**src/rtl/decode_stage.sv**
```systemverilog
// decode_stage: registered instruction-decode stage for the MIPS-subset core.
// Turns a 32-bit instruction into a registered control/operand bundle. It adds:
//   - a valid/ready handshake with fetch
//   - a one-bubble load-use interlock
//   - optional squashing of the slot after J/JAL/JR
//   - external stall and flush
//
// Parameters
//   WIDTH       datapath width (>= 32); imm is extended to this width
//   DELAY_SLOT  1: execute the instruction after a jump, 0: squash it
//
// Ports
//   clk, reset          clock, synchronous active-high reset
//   instr, instrValid   instruction from fetch and its valid flag
//   instrReady          combinational; instr consumed when valid && ready
//   stall, flush        downstream hold / kill
//   outValid            registered bundle holds a real instruction
//   op, pcSrcCtrl, regDInCtrl, regWe, dmWe, dmRe, aluBSrcCtrl
//                       registered control fields
//   regWAddr, rs, rt, imm, jAddr
//                       registered operand fields
//   illegal             registered slot came from an unrecognised opcode/funct
//
// Squash state machine (only reachable when DELAY_SLOT == 0)
//   state     | meaning
//   S_RUN     | normal decode
//   S_SQUASH  | a jump is registered; the next accepted instr becomes a bubble
module decode_stage #(
  parameter int WIDTH      = 32,
  parameter int DELAY_SLOT = 0
) (
  input  logic             clk,
  input  logic             reset,
  input  logic [31:0]      instr,
  input  logic             instrValid,
  output logic             instrReady,
  input  logic             stall,
  input  logic             flush,
  output logic             outValid,
  output logic [2:0]       op,
  output logic [1:0]       pcSrcCtrl,
  output logic [1:0]       regDInCtrl,
  output logic             regWe,
  output logic             dmWe,
  output logic             dmRe,
  output logic             aluBSrcCtrl,
  output logic [4:0]       regWAddr,
  output logic [4:0]       rs,
  output logic [4:0]       rt,
  output logic [WIDTH-1:0] imm,
  output logic [25:0]      jAddr,
  output logic             illegal
);

  localparam bit SQUASH_EN = (DELAY_SLOT == 0);

  localparam logic [5:0] OPC_RTYPE = 6'h00;
  localparam logic [5:0] OPC_J     = 6'h02;
  localparam logic [5:0] OPC_JAL   = 6'h03;
  localparam logic [5:0] OPC_BNE   = 6'h05;
  localparam logic [5:0] OPC_ADDI  = 6'h08;
  localparam logic [5:0] OPC_ANDI  = 6'h0c;
  localparam logic [5:0] OPC_ORI   = 6'h0d;
  localparam logic [5:0] OPC_XORI  = 6'h0e;
  localparam logic [5:0] OPC_LW    = 6'h23;
  localparam logic [5:0] OPC_SW    = 6'h2b;

  localparam logic [5:0] FN_SLL = 6'h00;
  localparam logic [5:0] FN_JR  = 6'h08;
  localparam logic [5:0] FN_ADD = 6'h20;
  localparam logic [5:0] FN_SUB = 6'h22;
  localparam logic [5:0] FN_AND = 6'h24;
  localparam logic [5:0] FN_OR  = 6'h25;
  localparam logic [5:0] FN_XOR = 6'h26;
  localparam logic [5:0] FN_NOR = 6'h27;
  localparam logic [5:0] FN_SLT = 6'h2a;

  localparam logic [2:0] OP_ADD  = 3'd0;
  localparam logic [2:0] OP_SUB  = 3'd1;
  localparam logic [2:0] OP_XOR  = 3'd2;
  localparam logic [2:0] OP_SLT  = 3'd3;
  localparam logic [2:0] OP_AND  = 3'd4;
  localparam logic [2:0] OP_NOR  = 3'd6;
  localparam logic [2:0] OP_OR   = 3'd7;

  localparam logic [1:0] PC_INC4 = 2'd0;
  localparam logic [1:0] PC_J    = 2'd1;
  localparam logic [1:0] PC_JR   = 2'd2;
  localparam logic [1:0] PC_BNE  = 2'd3;

  localparam logic [1:0] RD_ALU  = 2'd0;
  localparam logic [1:0] RD_DM   = 2'd1;
  localparam logic [1:0] RD_JAL  = 2'd2;

  typedef struct packed {
    logic             valid;
    logic             ill;
    logic [2:0]       op;
    logic [1:0]       pc;
    logic [1:0]       rdin;
    logic             we;
    logic             dmwe;
    logic             dmre;
    logic             alub;
    logic [4:0]       wa;
    logic [4:0]       rs;
    logic [4:0]       rt;
    logic [WIDTH-1:0] imm;
    logic [25:0]      ja;
  } bundle_t;

  typedef enum logic {S_RUN, S_SQUASH} sq_state_t;

  sq_state_t state_q, state_d;
  bundle_t   dec, bundle_q;

  logic [5:0] opcode, funct;
  logic [4:0] f_rs, f_rt, f_rd;
  logic       d_legal, d_jump, d_zext;
  logic       use_rs, use_rt, lu_haz;
  logic       take, hold;

  assign opcode = instr[31:26];
  assign funct  = instr[5:0];
  assign f_rs   = instr[25:21];
  assign f_rt   = instr[20:16];
  assign f_rd   = instr[15:11];

  // Combinational decode of the incoming instruction. An unrecognised
  // encoding leaves every control at its bubble value and only clears d_legal.
  always_comb begin
    d_legal  = 1'b1;
    d_jump   = 1'b0;
    d_zext   = 1'b0;
    dec      = '0;
    dec.valid = 1'b1;
    dec.rs   = f_rs;
    dec.rt   = f_rt;
    dec.ja   = instr[25:0];
    case (opcode)
      OPC_LW:   begin dec.alub = 1'b1; dec.we = 1'b1; dec.dmre = 1'b1;
                      dec.rdin = RD_DM; dec.wa = f_rt; end
      OPC_SW:   begin dec.alub = 1'b1; dec.dmwe = 1'b1; end
      OPC_J:    begin dec.pc = PC_J; d_jump = 1'b1; end
      OPC_JAL:  begin dec.pc = PC_J; dec.we = 1'b1; dec.rdin = RD_JAL;
                      dec.wa = 5'd31; d_jump = 1'b1; end
      OPC_BNE:  begin dec.op = OP_SUB; dec.pc = PC_BNE; end
      OPC_ADDI: begin dec.alub = 1'b1; dec.we = 1'b1; dec.wa = f_rt; end
      OPC_XORI: begin dec.op = OP_XOR; dec.alub = 1'b1; dec.we = 1'b1; dec.wa = f_rt; end
      OPC_ANDI: begin dec.op = OP_AND; dec.alub = 1'b1; dec.we = 1'b1; dec.wa = f_rt;
                      d_zext = 1'b1; end
      OPC_ORI:  begin dec.op = OP_OR; dec.alub = 1'b1; dec.we = 1'b1; dec.wa = f_rt;
                      d_zext = 1'b1; end
      OPC_RTYPE: begin
        dec.we = 1'b1;
        dec.wa = f_rd;
        case (funct)
          FN_ADD, FN_SLL: dec.op = OP_ADD;
          FN_SUB:         dec.op = OP_SUB;
          FN_SLT:         dec.op = OP_SLT;
          FN_AND:         dec.op = OP_AND;
          FN_OR:          dec.op = OP_OR;
          FN_XOR:         dec.op = OP_XOR;
          FN_NOR:         dec.op = OP_NOR;
          FN_JR:   begin dec.we = 1'b0; dec.wa = '0; dec.pc = PC_JR; d_jump = 1'b1; end
          default: begin dec.we = 1'b0; dec.wa = '0; d_legal = 1'b0; end
        endcase
      end
      default: d_legal = 1'b0;
    endcase
    dec.ill = ~d_legal;
    dec.imm = d_zext ? {{(WIDTH-16){1'b0}}, instr[15:0]}
                     : {{(WIDTH-16){instr[15]}}, instr[15:0]};
  end

  // Source-register usage for the load-use interlock.
  assign use_rs = (opcode != OPC_J) && (opcode != OPC_JAL);
  assign use_rt = (opcode == OPC_RTYPE) || (opcode == OPC_SW) || (opcode == OPC_BNE);

  assign lu_haz = instrValid && bundle_q.valid && bundle_q.dmre && (bundle_q.wa != 5'd0) &&
                  ((use_rs && (f_rs == bundle_q.wa)) || (use_rt && (f_rt == bundle_q.wa)));

  assign instrReady = !reset && (flush || (!stall && !lu_haz));

  // Next-state / per-edge action. Anything that is neither held nor taken
  // registers a bubble.
  always_comb begin
    state_d = state_q;
    hold    = 1'b0;
    take    = 1'b0;
    if (reset || flush) begin
      state_d = S_RUN;
    end else if (stall) begin
      hold = 1'b1;
    end else if (lu_haz) begin
      take = 1'b0;
    end else if ((state_q == S_SQUASH) && instrValid) begin
      state_d = S_RUN;
    end else if (instrValid) begin
      take    = 1'b1;
      state_d = (SQUASH_EN && d_legal && d_jump) ? S_SQUASH : S_RUN;
    end
  end

  always_ff @(posedge clk) begin
    if (reset) begin
      state_q  <= S_RUN;
      bundle_q <= '0;
    end else begin
      state_q <= state_d;
      if (take)       bundle_q <= dec;
      else if (!hold) bundle_q <= '0;
    end
  end

  assign outValid    = bundle_q.valid;
  assign illegal     = bundle_q.ill;
  assign op          = bundle_q.op;
  assign pcSrcCtrl   = bundle_q.pc;
  assign regDInCtrl  = bundle_q.rdin;
  assign regWe       = bundle_q.we;
  assign dmWe        = bundle_q.dmwe;
  assign dmRe        = bundle_q.dmre;
  assign aluBSrcCtrl = bundle_q.alub;
  assign regWAddr    = bundle_q.wa;
  assign rs          = bundle_q.rs;
  assign rt          = bundle_q.rt;
  assign imm         = bundle_q.imm;
  assign jAddr       = bundle_q.ja;

endmodule

```
**config.mk**
```make
export PLATFORM = asap7
export DESIGN_NAME = decode_stage
export DESIGN_NICKNAME = d
export VERILOG_FILES = /design/src/rtl/decode_stage.sv
export SDC_FILE = /design/constraint.sdc
export NUM_CORES = 1
export LEC_CHECK = 0
export ABC_AREA = 1
export ABC_CLOCK_PERIOD_IN_PS = 520
export BUFFER_PORTS_ARGS = -buffer_cell BUFx2_ASAP7_75t_R
export CAP_MARGIN = 20
export CORE_MARGIN = 2
export CORE_UTILIZATION = 30
export CORNER = TC
export DETAILED_ROUTE_END_ITERATION = 7
export SLEW_MARGIN = 40
export SYNTH_ARGS = -nofsm -noshare
export SYNTH_HDL_FRONTEND = slang
export SYNTH_SLANG_ARGS = --single-unit
```
**constraint.sdc**
```tcl
# times in ps, capacitances in fF
create_clock -name clk -period 520 [get_ports clk]
set_clock_uncertainty 5 [all_clocks]
set_input_delay 52 -clock clk [delete_from_list [all_inputs] [get_ports clk]]
set_output_delay 52 -clock clk [all_outputs]
set_load 0.5 [all_outputs]
```
# --- Yosys cells after proc, flatten, opt, wreduce, memory -nomap -nowiden ---
# Cells that the tools add are included.
# W data, S select, Z words.
classes:
  reduce_logical: 33
  mux: 30
  n_eq_ne: 22
  bitwise: 3
op_table:
  columns: ["operator", "n"]
  rows:
  - ["$mux W86", 2]
  - ["$eq A6 B6 Y1 const B", 9]
  - ["$mux W32", 1]
  - ["$eq A6 B4 Y1 const B", 5]
  - ["$pmux W3 S6", 1]
  - ["$reduce_or A9 Y1", 2]
  - ["$mux W1", 17]
  - ["$pmux W3 S5", 1]
  - ["$pmux W5 S3", 1]
  - ["$eq A6 B2 Y1 const B", 2]
  - ["$logic_not A6 Y1", 2]
  - ["$ne A6 B2 Y1 const B", 2]
  - ["$reduce_or A6 Y1", 2]
  - ["$logic_and A1 B1 Y1", 11]
  - ["$eq A5 B5 Y1", 2]
  - ["$reduce_or A8 Y1", 1]
  - ["$eq A6 B3 Y1 const B", 1]
  - ["$pmux W1 S2", 3]
  - ["$pmux W2 S3", 1]
  - ["$reduce_or A2 Y1", 3]
  - ["$logic_or A1 B1 Y1", 5]
  - ["$mux W5", 1]
  - ["$reduce_bool A5 Y1", 1]
  - ["$reduce_or A5 Y1", 1]
  - ["7 further kinds", 11]
word_totals:
  out_inout_bits: 87
  word_cells: 103
  reg_bits: 87
  input_bits: 37

# --- Depth between registers and ports, before layout ---
# Gate-level depths: netlist of the first run.
logic_depth:
  ltp_word: 10
  depth_mapped: 11
  depth_no_buf: 9

# --- Worst setup path before layout of the first run ---
# OpenSTA, ideal clock, no wires.
synth_timing:
  kind: "register to register"
  start: "register bundle_q, in the netlist regWAddr[1]"
  end: "register bundle_q, in the netlist illegal"
  period_less_slack_ps: 307.1
  required_ps: 494.3
  stages_incl_launch_ff: 10
  setup_time_ps: 20.7
  path_buffers: 1
  slack_ps: 212.9
  arrival_time_ps: 281.4
  path_cell_list: "DFFHQNx1 XOR2x2 NAND3x1 INVx1 NAND2x2 OAI21x1 AOI21x1 NAND2x2 BUFx12f OAI21x1"
synth_via:
  elab_chain_cells: 8
  word_cells_on_any_way: 13
  cone_classes: "eq/ne (3); mux (4); reduce/logical (6)"
synth_rtl:
  columns: ["item", "line", "source"]
  rows:
  - ["start, declared", "115", "bundle_t dec, bundle_q;"]
  - ["start signal, assigned", "208", "bundle_q <= '0;"]
  - ["start signal, assigned", "211", "if (take) bundle_q <= dec;"]
  - ["start signal, assigned", "212", "else if (!hold) bundle_q <= '0;"]
  - ["$eq A5 B5 Y1", "181", "((use_rs && (f_rs == bundle_q.wa)) || (use_rt && (f_rt == bundle_q.wa)));"]
  - ["$logic_and A1 B1 Y1", "181", null]
  - ["$logic_or A1 B1 Y1", "181", null]
  - ["$logic_and A1 B1 Y1 (*)", "180", "assign lu_haz = instrValid && bundle_q.valid && bundle_q.dmre && (bundle_q.wa != 5'd0) &&"]
  - ["$mux W1 (*)", "195", "end else if (lu_haz) begin"]
  - ["$mux W1 (*)", "193", "end else if (stall) begin"]
  - ["$mux W1 (*)", "191", "if (reset || flush) begin"]
  - ["$ne A2 B2 Y1 (no line) or $mux W86 (tied branches)", null, null]
# Mark *: on every way between the ends. The rest lies on a longest branch, timed or not.
# A chain may end at the register's enable or synchronous reset.

# --- Final worst setup path of the first run ---
layout_timing:
  start: "register bundle_q, in the netlist regWAddr[1]"
  end: "output instrReady"
layout_via:
  elab_chain_cells: 8
  word_cells_on_any_way: 12
  cone_classes: "eq/ne (2); reduce/logical (10)"
layout_rtl:
  columns: ["item", "line", "source"]
  rows:
  - ["$eq A5 B5 Y1", "181", null]
  - ["$logic_and A1 B1 Y1", "181", null]
  - ["$logic_or A1 B1 Y1", "181", null]
  - ["$logic_and A1 B1 Y1 (*)", "180", null]
  - ["$logic_not A1 Y1 (*)", "183", "assign instrReady = !reset && (flush || (!stall && !lu_haz));"]
  - ["$logic_and A1 B1 Y1 (*)", "183", null]
  - ["$logic_or A1 B1 Y1 (*)", "183", null]
  - ["$logic_and A1 B1 Y1 (*)", "183", null]
  - ["end, declared", "36", "output logic instrReady,"]
# Marks and branches as above.

==> implementation parameters, run 1 <==
Parameter                              Value

Status
  Result of the run    finished clean

Clocking
  Number of clock sinks seen by CTS    45
  Clock-pin slew on the worst setup and hold paths    24 ps
  Clock Path Buffers    2
  Hold-fix buffer count after cts    0
  TritonCTS clock tree    done
  H-tree lvl count    2
  Root cell of the clock tree    BUFx4
  Post-CTS Repair Setup Buffers    0
  Clock latency at the later pin of the worst-skew pair    57 ps
  Clock buffers created by TritonCTS    5
  Gates resized, CTS repair    0

Critical path
  Worst setup slack for register-to-register paths    164 ps
  Number of cells on the worst reg-to-reg path    10
  Worst path arrival time    332 ps
  Critical Path Start Type    flop
  Slowest cell on the critical path    DFFHQNx1
  Worst stage delay on the critical path    69 ps
  Data required time at the worst endpoint    463 ps
  Top fanout value on the critical path    6
  Kind of critical path    reg2out
  Worst path cell trace    XOR2x2, NAND3x1, INVx1, NAND2x2, OAI21x1, AOI21x1, OA21x2, BUFx2
  Endpoint kind of the worst setup timing path    primary output
  Worst reg2reg endpoint    imm[5]
  R2r startpoint    regWAddr[1]

Synth
  Avg Synthesized Cell Area    0.118 um2
  Area contributors post-synth    DFFHQNx1 32%, OAI22x1 11%, INVx1 9.5%
  Most used standard cell by instance count after synthesis    INVx1
  Post-synth top cells    90 x INVx1, 46 x BUFx2, 45 x DFFHQNx1
  Seq cells post-synth    45
  Instance count of the mapped netlist    351
  Yosys warning total    1
  Async set or reset register ratio after synthesis    0%
  Main flop type after synthesis    DFFHQNx1
  Post-synth net total    388
  Synth top area share    31.7%
  Cell type with the highest aggregate area in the netlist    DFFHQNx1
  Number of different library cells in the post-synthesis netlist    30
  Share of synthesized area occupied by flip-flops and latches    31.7%
  Mapped Area    41.4 um2

Timing
  Highest Clock Rate    2570 MHz
  Count of endpoints failing setup in the final report    0
  Setup TNS    0 ps
  Final Max Slew Viols    0
  Share of the clock period used by the worst path    74.8%
  Relative slew margins    58.4%
  Post-layout min period    389 ps
  Unrepaired setup endpoints after global routing    no
  Slew at the pin closest to its max-slew limit    133 ps
  Number of hold-slack violations in the final timing report    0

Global routing
  M3 track utilization from global routing    9.86%
  Pin count of the biggest net entering global routing    21
  First-pass GRT wire length    1.59 mm
  Via count of the first global-routing pass    2975
  Most utilized layer in the global route result    M3
  M4 Track Usage GR    2.58%
  M2 Resource Use GR    9.52%
  Total routing usage reported by global routing    5.09%
  Overall overflow remaining after global route    0

Die
  Total core area    132 um2
  Number of I/O pins    124
  Overall die area    248 um2
  Number of cell rows    42
  Y dimension of the die    15.8 um
  Width of the die    15.8 um
  Initial core utilization    31.3%

Job
  Maximum Capacitance Violations    0

Detailed routing
  Vias per cell    5.73
  Final ANT Viol Nets    0
  Residual DRC    0
  Wire length on M3    468 um
  WL/cell    1.99 um
  M4 wire length    102 um
  Number of DRC markers in iteration 0    27
  DR pass1 iterations    2
  Routed wire length    1.04 mm
  Total number of vias    2981
  Post-route M2 wirelength    363 um

Placed design
  Placed cell count    512
  Placed wire-length estimate    897 um
  Final RePlAce weighted congestion    0.552
  Port Buffer Count    123

Hold path
  Worst Hold Class    in2reg
  Hold path startpoint    instr[6]
  Hold Crit Depth    3
  Sink of the worst hold path    imm[6]

Final layout
  Signed area change from the synthesized netlist to the final layout    20.6%
  Nets    472
  Proportion of layout cells with a drive suffix above 1    38.1%
  Number of diodes added for antenna fixing    0
  # fillers    681
  Final std cells w/o fill    520

Power
  Reported leakage power    0.0458 uW
  Power density over the cells    3860 nW/um2
  Max rail drop VDD    1.21 mV
cells by family after synthesis:
logic type                share of synthesized area (%)
xor gates and xnor gates                           3.87
DFF                                                31.7
and+or+nand+nor                                    22.7
buffers and inverters                              20.2
AOI/OAI and AO/OA                                  21.5
worst max-delay path by stage:
stage | start | endpoint | slack (ps) | depth (start not counted)
2_1_floorplan | regWAddr[1] | illegal | 213 | 9
3_3_place_gp | instr[27] | imm[3] | 149 | 9
3_5_place_dp | instr[27] | illegal | 151 | 11
4_1_cts | regWAddr[1] | instrReady | 129 | 8
5_1_grt | regWAddr[1] | instrReady | 120 | 8
6_report | regWAddr[1] | instrReady | 131 | 8
registers in the layout (all words and copies together), names as in the netlist:
register,cells
jAddr,1
op,3
regWAddr,5
illegal,1
dmRe,1
rs,5
state_q,1
imm,17
pcSrcCtrl,2
outValid,1
regWe,1
aluBSrcCtrl,1
regDInCtrl,1
rt,4
dmWe,1
per-stage QoR:
stage	utilization, %	area (um2)	total power [uW]	hold slack [ps]	setup WS [ps]
detailed placement	37.2	49.2	143	47.1	151
floorplan	-	41.4	132	45.3	213
global route	37.8	50.0	199	0.665	120
finish	37.8	50.0	193	4.19	131
global placement	36.8	48.7	142	47.0	149
CTS	37.8	50.0	194	2.62	129
layer usage:
metal / up-vias / part of all wire, %
M1: 1212 / -
M2: 1519 / 35
M3: 167 / 45
M4: 83 / 9.8
M5: 0 / 9.9
M6: 0 / 0
M7: - / 0
power breakdown:
group,switching (uW),internal (uW)
Clock,31.7,23.1
Combinational,19.6,13.5
Sequential,1.01,104
critical path, delay by kind of cell (launching register included):
kind	cells	cell delay, ps
DFF	1	69
xor gates and xnor gates	1	38
and+or+nand+nor	2	39
buffers and inverters	2	37
AOI/OAI and AO/OA	3	90
layout make-up:
| cell class | instances | area, um2 | share of cell area (%) |
|---|---|---|---|
| Sequential cell | 45 | 13.1 | 26.3 |
| Timing Repair Buffer | 127 | 9.61 | 19.2 |
| Multi-Input combinational cell | 164 | 19.9 | 39.9 |
| Inverter | 92 | 4.11 | 8.23 |
| Clock buffer | 8 | 0.729 | 1.46 |
| Tap cell | 84 | 2.45 | 4.90 |
cell usage in the layout, fill, tap and decap left out, types with 5 or more instances in the layout:
cell      Yosys  final
NOR2x1       21     21
AOI21x1       8      8
OAI21x1      24     24
AND3x1        5      5
BUFx2        46    126
AND2x2        5      5
INVx1        90     89
NAND3x1      10     10
BUFx4         0      5
NAND2x1      25     25
XOR2x2        6      6
DFFHQNx1     45     45
OAI22x1      31     31
Note: power is estimated with default switching activity, not from simulation.
==> run 2, diff against run 1 <==
ABC_AREA = 0   (was 1)
ABC_CLOCK_PERIOD_IN_PS = 330   (was 520)
clock period = 330 ps   (was 520 ps; I/O delays follow)
==> run 2 against run 1 <==
  * The flow now finishes with violations (negative setup slack)
  * Via count grew 1.6%
  * Sequential share of layout area grew 1.7 points
  * Setup slack lost 140 ps
  * Synthesized area shrank 13%
  * Count of clock-buffer cells in the layout shrank 1
  * Critical path depth shrank 2
  * Sequential power grew 56%
  * Worst hold slack gained 2.9 ps
  * Core utilization grew 2.0 points
  * Critical endpoint unchanged
  * Largest power group unchanged
  * Highest routed layer unchanged
==> implementation parameters, run 2 <==
Parameter                              Value

Synth
  Seq cells post-synth    45
  Cell type with the highest aggregate area in the netlist    DFFHQNx1
  Yosys warning total    1
  Share of synthesized area occupied by flip-flops and latches    36.2%
  Main flop type after synthesis    DFFHQNx1
  Most used standard cell by instance count after synthesis    INVx1
  Post-synth top cells    54 x INVx1, 50 x BUFx2, 45 x DFFHQNx1
  Instance count of the mapped netlist    285
  Area contributors post-synth    DFFHQNx1 36%, AO32x2 11%, BUFx2 10%
  Number of different library cells in the post-synthesis netlist    36
  Avg Synthesized Cell Area    0.127 um2
  Mapped Area    36.2 um2
  Post-synth net total    322
  Synth top area share    36.2%
  Async set or reset register ratio after synthesis    0%

Critical path
  Endpoint kind of the worst setup timing path    primary output
  Top fanout value on the critical path    4
  Data required time at the worst endpoint    292 ps
  Kind of critical path    reg2out
  Worst path arrival time    301 ps
  Critical Path Start Type    flop

Timing
  Unrepaired setup endpoints after global routing    yes
  Setup TNS    -9.14 ps
  Post-layout min period    339 ps
  Count of endpoints failing setup in the final report    1
  Final setup margin    -9.14 ps
  Relative slew margins    71.4%
  Final Max Slew Viols    0
  Share of the clock period used by the worst path    103%
  Highest Clock Rate    2950 MHz
  Slew at the pin closest to its max-slew limit    91.5 ps
  Number of hold-slack violations in the final timing report    0

Detailed routing
  Routed wire length    1.04 mm
  Final ANT Viol Nets    0
  Residual DRC    0
  Vias per cell    6.39
  Total number of vias    3028
  DR pass1 iterations    4
  WL/cell    2.20 um
  Number of DRC markers in iteration 0    157

Final layout
  Number of diodes added for antenna fixing    0
  Most common cell after layout, fill and taps aside    BUFx2
  Final std cells w/o fill    474
  Post-route design area    46.9 um2
  Max FFs per register    17
  Proportion of layout cells with a drive suffix above 1    58.4%
  Nets    430
  Highest-count cells in the layout ignoring fill and taps    148 x BUFx2, 54 x INVx1, 45 x DFFHQNx1
  Core utilization of the finished layout    39.8%
  # fillers    577
  Signed area change from the synthesized netlist to the final layout    29.3%

Power
  Max rail drop VDD    2.46 mV
  Power density over the cells    7130 nW/um2
  Reported leakage power    0.0450 uW

Clocking
  Clock-pin slew on the worst setup and hold paths    28 ps
  Clock latency at the later pin of the worst-skew pair    59 ps
  Clock Path Buffers    2
  Number of clock sinks seen by CTS    45
  H-tree lvl count    2
  TritonCTS clock tree    done
  Root cell of the clock tree    BUFx4
  Clock buffers created by TritonCTS    5

Placed design
  Final RePlAce weighted congestion    0.568
  Placed cell count    437
  Port Buffer Count    123
  DP Area    43.4 um2
  Placed wire-length estimate    822 um

Hold path
  Worst Hold Class    in2reg

Die
  Overall die area    225 um2
  Initial core utilization    30.8%
  Number of I/O pins    124
  Width of the die    15.0 um
  Y dimension of the die    15.0 um
  Number of cell rows    40
  Total core area    118 um2

Global routing
  Via count of the first global-routing pass    2865
  First-pass GRT wire length    1.57 mm
  Overall overflow remaining after global route    0
  Pin count of the biggest net entering global routing    45
  Total routing usage reported by global routing    5.41%

Job
  Maximum Capacitance Violations    0

Status
  Violated checks    negative setup slack
  Result of the run    complete, but fails checks
run 2: changes by cell type in the layout (fill, tap and decap cells not counted), sizes merged, moves of 6 or more:
cell / delta
NAND2: -22
AND3: +6
OR5: +6
NAND3: -13
BUF: +28
AO32: +35
AO31: +6
NOR2: -16
OAI22: -31
OAI21: -23
INV: -36
run 2: cell families after synthesis:
| kind of cell | synth area share [%] |
|---|---|
| buffers and inverters | 19.2 |
| AOI/OAI and AO/OA | 25.7 |
| and+or+nand+nor | 13.6 |
| DFF | 36.2 |
| xor gates and xnor gates | 4.87 |
| adders and majority gates | 0.362 |
run 2: cell type report:
| class | count | area [um2] | area share (%) |
|---|---|---|---|
| Clock buffer | 7 | 1.06 | 2.27 |
| Timing Repair Buffer | 156 | 11.5 | 24.5 |
| Clock inverter | 1 | 0.0729 | 0.156 |
| Sequential cell | 45 | 13.1 | 28.0 |
| Inverter | 55 | 2.42 | 5.16 |
| Tap cell | 80 | 2.33 | 4.98 |
| Multi-Input combinational cell | 130 | 16.4 | 34.9 |
run 2: final timing paths:
check | startpoint | to | cells past startpoint | slack (ps)
setup / recovery | regWAddr[0] | instrReady | 6 | -9
hold / removal | instr[7] | imm[7] | 3 | 7
setup reg to reg | regWAddr[0] | imm[15] | 6 | 12
hold reg to reg | op[2] | op[2] | 2 | 61
run 2: critical path, stage by stage (launching register included):
cell,delay [ps]
DFFHQNx1,71
XNOR2x2,41
OR5x1,47
AOI21x1,19
AOI211x1,20
OA21x2,28
BUFx3,18
run 2: metrics by stage:
stage	setup WS [ps]	total power (uW)	hold WS (ps)
5_1_grt	-20.7	344	3.24
3_3_place_gp	7.86	216	54.2
3_5_place_dp	3.02	216	54.4
6_report	-9.14	334	7.05
2_1_floorplan	22.0	200	35.0
4_1_cts	-12.8	337	4.37
run 2: where the power goes:
| group | switching, uW | internal (uW) | total [uW] | leakage, uW |
|---|---|---|---|---|
| sequential | 0.724 | 163 | 164 | 0.00989 |
| clock | 55.1 | 64.4 | 119 | 0.00153 |
| combinational | 25.1 | 25.4 | 50.6 | 0.0336 |
run 2: timing repair:
item                                    CTS  global route
setup buffers                             2             0
hold endpoints to repair                 27             0
hold buffers                             26             0
cloned                                    0             1
endpoints found under the setup margin   14            37
resized for setup                         1             1
pin swaps                                 4             1
run 2: per-layer routing:
| metal | vias to the layer above | wire length (um) | part of all wire, % | global-route usage (%) |
|---|---|---|---|---|
| M7 | - | 0 | 0 | 0 |
| M6 | 0 | 0 | 0 | 0 |
| M5 | 0 | 96 | 9.2 | 3.43 |
| M4 | 83 | 113 | 11 | 3.05 |
| M3 | 202 | 447 | 43 | 9.67 |
| M2 | 1568 | 385 | 37 | 10.6 |
| M1 | 1175 | - | - | - |
==> run 3, diff against run 2 <==
MAX_ROUTING_LAYER = M5   (was default)
==> run 3 against run 2 <==
  * The run still ends with negative setup slack unresolved
  * Flip-flop and latch count unchanged
  * Global-route usage increased by 1.6 points
  * Final cell count decreased by 0.42%
  * Sequential share of layout area about the same
  * Final area about the same
  * Maximum frequency increased by 0.23%
  * Highest routed layer unchanged
==> implementation parameters, run 3 (synthesis gave the netlist of run 2 again) <==
Parameter                              Value

Status
  Result of the run    complete, but fails checks
  Violated checks    negative setup slack

Detailed routing
  WL/cell    2.19 um
  Final ANT Viol Nets    0
  Total number of vias    2991
  Number of DRC markers in iteration 0    133
  Routed wire length    1.04 mm
  DR pass1 iterations    4
  Residual DRC    0
  Vias per cell    6.34

Critical path
  Endpoint kind of the worst setup timing path    primary output
  R2r startpoint    regWAddr[0]
  Top fanout value on the critical path    4
  Number of cells on the worst reg-to-reg path    6
  Worst setup slack for register-to-register paths    12 ps
  Worst path arrival time    300 ps
  Worst reg2reg endpoint    imm[9]
  Kind of critical path    reg2out
  Data required time at the worst endpoint    292 ps
  Critical Path Start Type    flop

Global routing
  M3 track utilization from global routing    9.26%
  Total routing usage reported by global routing    7.02%
  First-pass GRT wire length    1.56 mm
  Most utilized layer in the global route result    M2
  Overall overflow remaining after global route    0
  M2 Resource Use GR    10.8%
  Pin count of the biggest net entering global routing    45
  Via count of the first global-routing pass    2944
  M4 Track Usage GR    3.06%

Final layout
  Number of diodes added for antenna fixing    0
  Highest-count cells in the layout ignoring fill and taps    148 x BUFx2, 54 x INVx1, 45 x DFFHQNx1
  Signed area change from the synthesized netlist to the final layout    29.4%
  Most common cell after layout, fill and taps aside    BUFx2
  Max FFs per register    17
  Final std cells w/o fill    472
  Nets    428
  Proportion of layout cells with a drive suffix above 1    58.2%

Timing
  Worst hold margin    4.32 ps
  Relative slew margins    71.3%
  Setup TNS    -8.35 ps
  Final setup margin    -8.35 ps
  Count of endpoints failing setup in the final report    1
  Number of hold-slack violations in the final timing report    0
  Highest Clock Rate    2960 MHz
  Post-layout min period    338 ps
  Final Max Slew Viols    0
  Slew at the pin closest to its max-slew limit    91.8 ps
  Share of the clock period used by the worst path    103%
  Unrepaired setup endpoints after global routing    yes

Clocking
  H-tree lvl count    2
  Clock buffers created by TritonCTS    5
  Clock-pin slew on the worst setup and hold paths    30 ps
  Post-CTS Repair Setup Buffers    0
  Clock latency at the later pin of the worst-skew pair    58 ps
  Number of clock sinks seen by CTS    45
  Root cell of the clock tree    BUFx4
  TritonCTS clock tree    done
  Clock Path Buffers    2

Hold path
  Worst Hold Class    in2reg
  Hold path startpoint    instr[10]
  Hold Crit Depth    3
  Sink of the worst hold path    imm[10]

Power
  Power density over the cells    7520 nW/um2
  Reported leakage power    0.0450 uW
  Max rail drop VDD    2.64 mV

Placed design
  Final RePlAce weighted congestion    0.618
  Placed cell count    437
  Port Buffer Count    123
  Placed wire-length estimate    817 um

Die
  Y dimension of the die    15.0 um
  Number of cell rows    40
  Width of the die    15.0 um
  Initial core utilization    30.8%
  Total core area    118 um2
  Overall die area    225 um2
  Number of I/O pins    124

Job
  Maximum Capacitance Violations    0
[run 3: cell types whose count changed in the layout (fill, tap and decap cells not counted), sizes merged]
| cell | previous run | this run |
|---|---|---|
| INV | 56 | 55 |
| BUF | 163 | 162 |
[run 3: area by class of cell]
| class | count | area, um2 |
|---|---|---|
| clock buffer | 8 | 1.36 |
| multi-input combinational | 130 | 16.4 |
| inverter | 55 | 2.42 |
| timing repair buffer | 154 | 11.3 |
| sequential | 45 | 13.1 |
| fill | 544 | 70.9 |
| tap | 80 | 2.33 |
[run 3: repair_timing]
action,in CTS,in global routing
pin swaps,4,1
resized for setup,1,1
setup endpoints to repair,3,38
gates cloned,0,1
hold endpoints to repair,27,0
hold buffers,26,0
[run 3: how the worst max path moves through the flow]
stage / start / end / slack (ps) / cells past startpoint
after detailed placement: regWAddr[2] / rs[3] / 3 / 6
after global routing: regWAddr[2] / instrReady / -22 / 6
final: regWAddr[0] / instrReady / -8 / 6
after CTS: regWAddr[0] / instrReady / -12 / 6
after floorplan: regWAddr[2] / imm[30] / 22 / 7
after global placement: regWAddr[2] / imm[5] / 8 / 6
[run 3: report_power, final]
part,switching [uW],total [uW],internal [uW]
logic,25.0,50.4,25.4
registers,0.722,164,163
clock network,55.2,138,82.9
[run 3: worst max-delay path: stages, from the launching register on]
cell      delay, ps
DFFHQNx1         69
XNOR2x2          40
OR5x1            48
AOI21x1          19
AOI211x1         21
OA21x2           28
BUFx3            17
[run 3: per-layer routing]
| layer | share of wire (%) | wire [um] | vias to the layer above |
|---|---|---|---|
| M1 | - | - | 1171 |
| M2 | 36 | 376 | 1551 |
| M3 | 41 | 426 | 187 |
| M4 | 12 | 124 | 82 |
| M5 | 10 | 108 | 0 |
| M6 | 0 | 0 | 0 |
| M7 | 0 | 0 | - |
[run 3: per-stage QoR]
stage | instance area [um2] | setup WS (ps) | power, uW | utilization, %
4_1_cts | 46.7 | -12.5 | 355 | 39.6
5_1_grt | 46.9 | -22.1 | 361 | 39.8
3_3_place_gp | 43.4 | 8.14 | 216 | 36.9
3_5_place_dp | 43.4 | 3.04 | 216 | 36.9
2_1_floorplan | 36.2 | 22.0 | 200 | -
6_report | 46.9 | -8.35 | 353 | 39.8
